--- config.mk ---
export PLATFORM = ihp-sg13g2
export DESIGN_NAME = chip_cycle
export DESIGN_NICKNAME = d
export VERILOG_FILES = /design/src/rtl/chip_cycle.sv
export SDC_FILE = /design/constraint.sdc
export NUM_CORES = 1
export LEC_CHECK = 0
export BUFFER_PORTS_ARGS = -buffer_cell sg13g2_buf_2
export CAP_MARGIN = 20
export CORE_MARGIN = 20
export CORE_UTILIZATION = 45
export CTS_BUF_LIST = sg13g2_buf_8
export CTS_CLUSTER_SIZE = 8
export DETAILED_ROUTE_END_ITERATION = 10
export GPL_TIMING_DRIVEN = 0
export PLACE_DENSITY = 0.74
export SYNTH_ARGS = -nofsm -noshare
export SYNTH_HDL_FRONTEND = slang
export SYNTH_SLANG_ARGS = --single-unit
--- constraint.sdc ---
create_clock -name clk -period 1.6 [get_ports clk]
set_input_delay 0.16 -clock clk [delete_from_list [all_inputs] [get_ports clk]]
set_output_delay 0.16 -clock clk [all_outputs]
set_load 0.05 [all_outputs]
--- src/rtl/chip_cycle.sv ---
// Access-cycle former for the YM2203 pair and SAA1099 on the internal data bus.
// Turns single-cycle host requests into registered strobe sequences, with a one-entry pending buffer.
module chip_cycle #(
  parameter int unsigned YM_SETUP  = 1,
  parameter int unsigned YM_PULSE  = 14,
  parameter int unsigned SAA_CS2WR = 3,
  parameter int unsigned SAA_PULSE = 6,
  parameter int unsigned HOLD      = 1
) (
  input  logic       clk,
  input  logic       rst_n,
  input  logic       req_wraddr_i,
  input  logic       req_wrdata_i,
  input  logic       req_rddata_i,
  input  logic [7:0] req_data_i,
  input  logic       ym_sel_i,
  input  logic       ym_stat_i,
  input  logic       saa_sel_i,
  output logic       busy_o,
  output logic       ovr_o,
  output logic       yma0_o,
  output logic       ymcs0_n_o,
  output logic       ymcs1_n_o,
  output logic       ymrd_n_o,
  output logic       ymwr_n_o,
  output logic       saaa0_o,
  output logic       saacs_n_o,
  output logic       saawr_n_o,
  output logic [7:0] d_out_o,
  output logic       d_oe_o,
  input  logic [7:0] d_in_i,
  output logic [7:0] rd_data_o,
  output logic       rd_valid_o
);

  typedef enum logic [1:0] {StIdle, StSetup, StStrobe, StHold} state_e;
  typedef enum logic [1:0] {OpWrAddr, OpWrData, OpRead} op_e;

  typedef struct packed {
    op_e        op;
    logic       ym_sel;
    logic       ym_stat;
    logic       saa;
    logic [7:0] data;
  } req_t;

  // Counters hold (length - 1) and the state advances when they reach zero.
  localparam logic [3:0] YmSetupLd  = 4'(YM_SETUP - 1);
  localparam logic [3:0] YmPulseLd  = 4'(YM_PULSE - 1);
  localparam logic [3:0] SaaCs2WrLd = 4'(SAA_CS2WR - 1);
  localparam logic [3:0] SaaPulseLd = 4'(SAA_PULSE - 1);
  localparam logic [3:0] HoldLd     = 4'(HOLD - 1);

  state_e     state_q, state_d;
  logic [3:0] cnt_q, cnt_d;
  req_t       cur_q, cur_d;
  req_t       pend_q, pend_d;
  logic       pend_v_q, pend_v_d;
  logic [7:0] rd_data_d;
  logic       rd_valid_d;
  logic       ovr_d;
  logic       busy_d;

  logic       new_v, multi, consume;
  req_t       new_req;

  always_comb begin
    new_v = req_wraddr_i | req_wrdata_i | req_rddata_i;
    multi = (req_wraddr_i & req_wrdata_i) | (req_wraddr_i & req_rddata_i) |
            (req_wrdata_i & req_rddata_i);
    new_req.op      = req_wrdata_i ? OpWrData : (req_wraddr_i ? OpWrAddr : OpRead);
    new_req.ym_sel  = ym_sel_i;
    new_req.ym_stat = ym_stat_i;
    new_req.saa     = saa_sel_i;
    new_req.data    = req_data_i;
  end

  always_comb begin
    state_d    = state_q;
    cnt_d      = cnt_q;
    cur_d      = cur_q;
    rd_data_d  = rd_data_o;
    rd_valid_d = 1'b0;
    consume    = 1'b0;

    unique case (state_q)
      StIdle: consume = pend_v_q;
      StSetup: begin
        if (cnt_q == 4'd0) begin
          state_d = StStrobe;
          cnt_d   = cur_q.saa ? SaaPulseLd : YmPulseLd;
        end else begin
          cnt_d = cnt_q - 4'd1;
        end
      end
      StStrobe: begin
        if (cnt_q == 4'd0) begin
          state_d = StHold;
          cnt_d   = HoldLd;
          // Last strobe cycle: rd_n is still low at this edge.
          if (cur_q.op == OpRead) begin
            rd_data_d  = d_in_i;
            rd_valid_d = 1'b1;
          end
        end else begin
          cnt_d = cnt_q - 4'd1;
        end
      end
      StHold: begin
        if (cnt_q == 4'd0) begin
          state_d = StIdle;
          consume = pend_v_q;
        end else begin
          cnt_d = cnt_q - 4'd1;
        end
      end
      default: state_d = StIdle;
    endcase

    if (consume) begin
      if (pend_q.saa && pend_q.op == OpRead) begin
        // The SAA1099 has no read path; answer with an idle bus value.
        rd_data_d  = 8'hFF;
        rd_valid_d = 1'b1;
        state_d    = StIdle;
      end else begin
        state_d = StSetup;
        cur_d   = pend_q;
        cnt_d   = pend_q.saa ? SaaCs2WrLd : YmSetupLd;
      end
    end

    pend_v_d = pend_v_q & ~consume;
    pend_d   = pend_q;
    ovr_d    = multi;
    if (new_v) begin
      if (!pend_v_d) begin
        pend_v_d = 1'b1;
        pend_d   = new_req;
      end else begin
        ovr_d = 1'b1;
      end
    end
    busy_d = (state_d != StIdle) | pend_v_d;
  end

  // Strobe values for the upcoming state, registered so outputs are glitch-free.
  logic       act, ym_act, saa_act, is_wr, strb;
  logic       yma0_d, ymcs0_n_d, ymcs1_n_d, ymrd_n_d, ymwr_n_d;
  logic       saaa0_d, saacs_n_d, saawr_n_d, d_oe_d;
  logic [7:0] d_out_d;

  always_comb begin
    act       = state_d != StIdle;
    ym_act    = act & ~cur_d.saa;
    saa_act   = act & cur_d.saa;
    is_wr     = cur_d.op != OpRead;
    strb      = state_d == StStrobe;
    yma0_d    = ym_act & ((cur_d.op == OpWrData) | ((cur_d.op == OpRead) & ~cur_d.ym_stat));
    ymcs0_n_d = ~(ym_act & strb & ~cur_d.ym_sel);
    ymcs1_n_d = ~(ym_act & strb & cur_d.ym_sel);
    ymwr_n_d  = ~(ym_act & strb & is_wr);
    ymrd_n_d  = ~(ym_act & strb & ~is_wr);
    saaa0_d   = saa_act & (cur_d.op == OpWrAddr);
    saacs_n_d = ~(saa_act & ((state_d == StSetup) | strb));
    saawr_n_d = ~(saa_act & strb);
    d_oe_d    = act & is_wr;
    d_out_d   = d_oe_d ? cur_d.data : 8'h00;
  end

  always_ff @(posedge clk or negedge rst_n) begin
    if (!rst_n) begin
      state_q    <= StIdle;
      cnt_q      <= 4'd0;
      cur_q      <= '0;
      pend_q     <= '0;
      pend_v_q   <= 1'b0;
      busy_o     <= 1'b0;
      ovr_o      <= 1'b0;
      yma0_o     <= 1'b0;
      ymcs0_n_o  <= 1'b1;
      ymcs1_n_o  <= 1'b1;
      ymrd_n_o   <= 1'b1;
      ymwr_n_o   <= 1'b1;
      saaa0_o    <= 1'b0;
      saacs_n_o  <= 1'b1;
      saawr_n_o  <= 1'b1;
      d_out_o    <= 8'h00;
      d_oe_o     <= 1'b0;
      rd_data_o  <= 8'h00;
      rd_valid_o <= 1'b0;
    end else begin
      state_q    <= state_d;
      cnt_q      <= cnt_d;
      cur_q      <= cur_d;
      pend_q     <= pend_d;
      pend_v_q   <= pend_v_d;
      busy_o     <= busy_d;
      ovr_o      <= ovr_d;
      yma0_o     <= yma0_d;
      ymcs0_n_o  <= ymcs0_n_d;
      ymcs1_n_o  <= ymcs1_n_d;
      ymrd_n_o   <= ymrd_n_d;
      ymwr_n_o   <= ymwr_n_d;
      saaa0_o    <= saaa0_d;
      saacs_n_o  <= saacs_n_d;
      saawr_n_o  <= saawr_n_d;
      d_out_o    <= d_out_d;
      d_oe_o     <= d_oe_d;
      rd_data_o  <= rd_data_d;
      rd_valid_o <= rd_valid_d;
    end
  end

endmodule

==> flow_metrics.py, run 1 <==
metrics = {
    "final_layout": {
        "fin_nets": 348,
        "diodes": 0,
        "final_layout_size_suffix_gt1_share_pct": 25.2,
        "syn_to_final_growth_pct": 22.5,
        "stdcell_area_mm2": 0.00581,
        "instances_no_fill": 325,
    },
    "cts": {
        "cts.sinks": 61,
        "clkTransAtPathRegs_ns": 0.03,
        "htree_levels": 4,
        "cts_buffer_depth": 2,
        "cts_buffers": 17,
        "hold_buffers": 0,
        "clk_latency_ns": 0.22,
        "cts-root-buf": "buf_8",
        "tritoncts": "built",
    },
    "die": {
        "row_count": 26,
        "ios": 52,
        "die_h_um": 143,
        "initial_core_util_pct": 47.2,
        "n_tap_cell": 0,
        "die_area_mm2": 0.0204,
        "core_area_mm2": 0.0100,
        "die_w_um": 143,
    },
    "logic_synthesis": {
        "seq_area_frac_synth_pct": 63.0,
        "synth_top_cell_by_area": "dfrbpq_1",
        "synthCells": 230,
        "synthTopCellsByCount": "61 x dfrbpq_1, 30 x nand2_1, 23 x mux2_1",
        "ys_types": 27,
        "yosysWarnings": 1,
        "synth_top_area_share_pct": 63.0,
        "synthFlopType": "dfrbpq_1",
        "syn_avg_cell_area_um2": 20.6,
        "synth_fp_nets": 254,
        "synth_area_mm2": 0.00475,
        "yosys.cell_count.top_type": "dfrbpq_1",
        "ys_ff_latch": 61,
        "synthTopCellsByArea": "dfrbpq_1 63%, mux2_1 8.8%, nand2_1 4.6%",
    },
    "global_routing": {
        "grt_pass1_vias": 1987,
        "grt_use_total_pct": 5.81,
        "gr-total-overflow": 0,
        "antenna_found_initial": 0,
        "grt_max_degree": 17,
        "grt_first_pass_wirelength_mm": 12.7,
    },
    "detailed_routing": {
        "route.detailed.drc": 0,
        "vias": 1907,
        "vias_per_cell": 5.87,
        "drtIter0Drc": 92,
        "dr.pass1.iters": 4,
        "antenna_left": 0,
        "wirelength_mm": 8.25,
        "wire_per_inst_um": 25.4,
    },
    "timing": {
        "holdWs_ns": 0.123,
        "setup_tns_ns": 0,
        "setup_viol": 0,
        "skew_ns": 0.0106,
        "rsz0062_at_grt": "no",
        "finalCriticalPeriod_ns": 1.52,
        "hold_viol_final": 0,
        "period_share_pct": 95.0,
        "relSlewSlack_pct": 89.0,
        "setup_ws_ns": 0.0797,
        "drv_slew": 0,
        "worstMarginPinSlew_ns": 0.276,
        "timing.fmax_mhz": 658,
        "drv_fanout": 1,
    },
    "outcome": {
        "failed_checks": "max-fanout violations",
        "status": "finished, violations left",
    },
    "power_and_ir_drop": {
        "ir_worst_vdd_uv": 7850,
        "powerDensity_mw_per_mm2": 917,
        "p_leak_nw": 303,
    },
    "critical_path": {
        "cp_data_arrival_time_ns": 1.62,
        "critical_path_class": "reg -> reg",
        "crit_required_ns": 1.70,
        "endpoint_kind": "register",
        "crit_path_max_fanout": 8,
        "cp-start-kind": "register",
    },
    "placed_design": {
        "place_ws_ns": -0.103,
        "hpwlAfterDp_mm": 6.18,
        "postPlaceCellArea_mm2": 0.00534,
        "place.gp.congestion": 0.487,
        "dp.cells": 299,
        "port_buffers": 51,
    },
    "hold_path": {
        "holdCritPathClass": "in -> reg",
    },
    "job": {
        "drv_cap": 0,
    },
}
[sequential cells by signal, indices dropped and copies added, names as in the netlist, 2 cells and up]
register   cells
cur_q         13
pend_q        13
d_out_o        8
rd_data_o      8
cnt_q          4
state_q        2
[worst max-delay path, cell delays in order (launching register included)]
cell	delay [ns]
dfrbpq_1	0.22
or4_1	0.27
a221oi_1	0.18
buf_2	0.15
nor2_1	0.07
nor2_2	0.11
buf_8	0.10
buf_4	0.13
mux2_1	0.18
[timing repair]
| item | 4_1_cts | 5_1_grt |
|---|---|---|
| pin swaps | 0 | 1 |
| setup buffers | 0 | 6 |
| setup endpoints to repair | 15 | 17 |
| resized for setup | 3 | 2 |
[cells in the final DEF (no fill, tap or decap), types with 8 or more instances in the layout]
master	netlist	routed
and2_1	8	8
mux2_1	23	23
buf_8	2	19
inv_1	12	15
dfrbpq_1	61	61
nand2_1	30	30
buf_2	3	57
a21oi_1	12	12
o21ai_1	8	8
nand3_1	12	12
buf_1	4	24
nor2_1	9	9
[final cells by class]
type	count	area, um2
clock buffer	17	401
sequential	61	2990
inverter	12	65.3
clock inverter	3	16.3
timing repair buffer	75	650
fill	530	4230
buffer	9	103
multi-input combinational	148	1590
[where the power goes]
group | total, W | switching (W) | internal [W]
Sequential | 0.00295 | 0.000188 | 0.00276
Clock | 0.00120 | 0.000421 | 0.000775
Combinational | 0.00119 | 0.000674 | 0.000514
[worst paths after layout]
| check | start | cells after the start | slack (ns) | endpoint |
|---|---|---|---|---|
| max | cnt_q[1] | 8 | 0.08 | pend_q[10] |
| min | d_in_i[6] | 3 | 0.12 | rd_data_o[6] |
| max reg2reg | cnt_q[1] | 8 | 0.08 | pend_q[10] |
| min reg2reg | rd_data_o[5] | 2 | 0.31 | rd_data_o[5] |
| max in group asynchronous | rst_n | 5 | 0.60 | rd_data_o[0] |
| min in group asynchronous | rst_n | 3 | 0.45 | pend_q[7] |
[kinds of logic after synthesis]
logic type	Yosys count	synth area share [%]
compound gates	30	6.57
xor+xnor	2	0.612
buf+inv	21	3.56
flops	61	63.0
mux	23	8.79
simple gates	93	17.5
[metrics by stage]
step           utilization [%]  total power (W)
2_1_floorplan                -          0.00378
3_3_place_gp              51.8          0.00408
3_5_place_dp              53.1          0.00414
4_1_cts                   57.4          0.00536
5_1_grt                   57.9          0.00555
6_report                  57.9          0.00533
[per-layer routing]
| layer | global-route usage, % | share of wire (%) | up-vias | wire [um] |
|---|---|---|---|---|
| Metal1 | - | - | 1025 | - |
| Metal2 | 14.5 | 54 | 856 | 4470 |
| Metal4 | 0 | 1.5 | 0 | 122 |
| Metal3 | 9.38 | 44 | 26 | 3660 |
| Metal5 | 0 | 0 | - | 0 |
(Power assumes the default switching activity.)
==> run 2: changes to the inputs <==
--- a/config.mk
+++ b/config.mk
@@ -14,6 +14,7 @@
 export DETAILED_ROUTE_END_ITERATION = 10
 export GPL_TIMING_DRIVEN = 0
 export PLACE_DENSITY = 0.74
+export SETUP_SLACK_MARGIN = 0.4
 export SYNTH_ARGS = -nofsm -noshare
 export SYNTH_HDL_FRONTEND = slang
 export SYNTH_SLANG_ARGS = --single-unit
==> flow_metrics.py, run 2 (synthesis results as in run 1) <==
metrics = {
    "final_layout": {
        "multi_input_area_mm2": 0.00165,
        "final_cell_mix": "62 x buf_2, 56 x dfrbpq_1, 43 x buf_1, 30 x buf_8, 26 x inv_1",
        "syn_to_final_growth_pct": 37.1,
        "largestRegisters": "cur_q: 13 flops, pend_q: 13 flops",
        "diodes": 0,
        "layout_commonest_cell": "buf_2",
        "final_layout_size_suffix_gt1_share_pct": 31.9,
        "seq_area_mm2": 0.00300,
        "fill_cells": 441,
        "stdcell_area_mm2": 0.00651,
        "fin_nets": 385,
    },
    "cts": {
        "cts-root-buf": "buf_8",
        "clkTransAtPathRegs_ns": 0.03,
        "clk_latency_ns": 0.22,
        "cts.sinks": 61,
        "cts_buffer_depth": 2,
        "hold_buffers": 0,
        "htree_levels": 4,
        "tritoncts": "built",
        "cts_buffers": 17,
    },
    "timing": {
        "timing.fmax_mhz": 733,
        "setup_viol": 0,
        "finalCriticalPeriod_ns": 1.36,
        "setup_ws_ns": 0.236,
        "relSlewSlack_pct": 89.1,
        "worstMarginPinSlew_ns": 0.273,
        "drv_fanout": 1,
        "rsz0062_at_grt": "yes",
        "period_share_pct": 85.3,
        "skew_ns": 0.00435,
        "hold_viol_final": 0,
        "drv_slew": 0,
    },
    "detailed_routing": {
        "antenna_left": 0,
        "wirelength_mm": 9.50,
        "drtIter0Drc": 166,
        "wire_per_inst_um": 25.5,
        "dr.pass1.iters": 4,
        "vias": 2167,
        "route.detailed.drc": 0,
        "vias_per_cell": 5.81,
    },
    "global_routing": {
        "grt_pass1_vias": 2082,
        "grt_use_total_pct": 6.46,
        "grt_max_degree": 17,
        "grt_first_pass_wirelength_mm": 13.9,
        "gr-total-overflow": 0,
        "antenna_found_initial": 0,
    },
    "critical_path": {
        "critical_path_class": "reg -> reg",
        "cp-start-kind": "register",
        "r2r_cells": 9,
        "ff2ff_setup_slack_ns": 0.24,
        "crit_path_max_fanout": 8,
        "endpoint_kind": "register",
        "r2r_start": "cnt_q[1]",
        "crit_required_ns": 1.71,
        "slowest_delay_ns": 0.22,
        "cp_data_arrival_time_ns": 1.47,
        "worst_r2r_endpoint": "d_out_o[6]",
        "slowest_stage": "or4_1",
        "cp_cell_sequence": "or4_1 > a221oi_1 > buf_2 > buf_8 > a221oi_1 > buf_2 > nor2_2 > buf_8 > and2_1",
    },
    "die": {
        "initial_core_util_pct": 47.2,
        "ios": 52,
        "die_h_um": 143,
        "die_area_mm2": 0.0204,
        "core_area_mm2": 0.0100,
        "row_count": 26,
        "n_tap_cell": 0,
        "die_w_um": 143,
    },
    "hold_path": {
        "min_from": "d_in_i[6]",
        "holdCritPathClass": "in -> reg",
        "min_delay_path_depth": 3,
        "hold_end": "rd_data_o[6]",
    },
    "job": {
        "drv_cap": 0,
    },
    "placed_design": {
        "place.gp.congestion": 0.483,
        "postPlaceCellArea_mm2": 0.00535,
        "hpwlAfterDp_mm": 6.30,
        "port_buffers": 51,
        "place_ws_ns": -0.0488,
    },
    "outcome": {
        "status": "finished, violations left",
        "failed_checks": "max-fanout violations",
    },
    "power_and_ir_drop": {
        "ir_worst_vdd_uv": 8890,
        "finalPower_w": 0.00565,
        "powerDensity_mw_per_mm2": 868,
        "p_leak_nw": 285,
    },
}
[run 2: changes by cell type in the layout (fill, tap and decap cells not counted), moves of 3 or more]
| cell | delta |
|---|---|
| nor2_1 | -4 |
| buf_16 | +3 |
| inv_1 | +11 |
| nand2_1 | -5 |
| nor2_2 | +4 |
| nand2_2 | +5 |
| dfrbpq_1 | -5 |
| dfrbpq_2 | +5 |
| buf_8 | +11 |
| buf_1 | +19 |
| buf_2 | +5 |
[run 2: cell type report]
cell class	instances	share of cell area (%)
inverter	12	1.00
buffer	9	2.06
clock inverter	14	1.17
timing repair buffer	112	18.2
multi-input combinational	148	25.4
clock buffer	17	6.16
sequential	61	46.1
[run 2: where the power goes]
| group | switching [W] | total (W) | internal [W] |
|---|---|---|---|
| registers | 0.000178 | 0.00295 | 0.00277 |
| logic | 0.000783 | 0.00146 | 0.000674 |
| clock network | 0.000447 | 0.00124 | 0.000797 |
| total | 0.00141 | 0.00565 | 0.00424 |
[run 2: critical path: cells and delay by family (launching register included)]
kind | cells | cell delay (ns)
and+or+nand+nor | 3 | 0.38
DFF | 1 | 0.19
buffers and inverters | 4 | 0.42
AOI/OAI and AO/OA | 2 | 0.26
[run 2: repair_timing]
action	4_1_cts	5_1_grt
setup buffers	34	9
setup endpoints to repair	47	53
cloned	0	0
pin swaps	18	12
gates resized for setup	34	23
[run 2: how the worst max path moves through the flow]
| stage | startpoint | endpoint | slack, ns | cells after the start |
|---|---|---|---|---|
| 2_1_floorplan | cnt_q[1] | pend_q[8] | 0.37 | 7 |
| 3_3_place_gp | cnt_q[3] | d_out_o[1] | 0.19 | 6 |
| 3_5_place_dp | cnt_q[3] | pend_q[7] | -0.05 | 8 |
| 4_1_cts | cnt_q[3] | pend_q[7] | 0.29 | 9 |
| 5_1_grt | cnt_q[2] | d_out_o[6] | 0.18 | 9 |
| 6_report | cnt_q[1] | d_out_o[6] | 0.24 | 9 |
[run 2: metrics by stage]
step	utilization, %	hold slack (ns)	std cells	setup TNS, ns
floorplan	-	0.256	230	0
global placement	51.9	0.298	281	0
detailed placement	53.2	0.303	299	-0.623
CTS	62.7	0.111	364	0
global route	64.8	0.102	373	0
finish	64.8	0.115	373	0
[run 2: per-layer routing]
metal   track usage [%]  wire length, um  vias up  share of wire [%]
Metal1                -                -     1111                  -
Metal2             17.0             4980      947                 52
Metal3             9.65             3870      109                 41
Metal4           0.0697              655        0                6.9
Metal5                0                0        -                  0
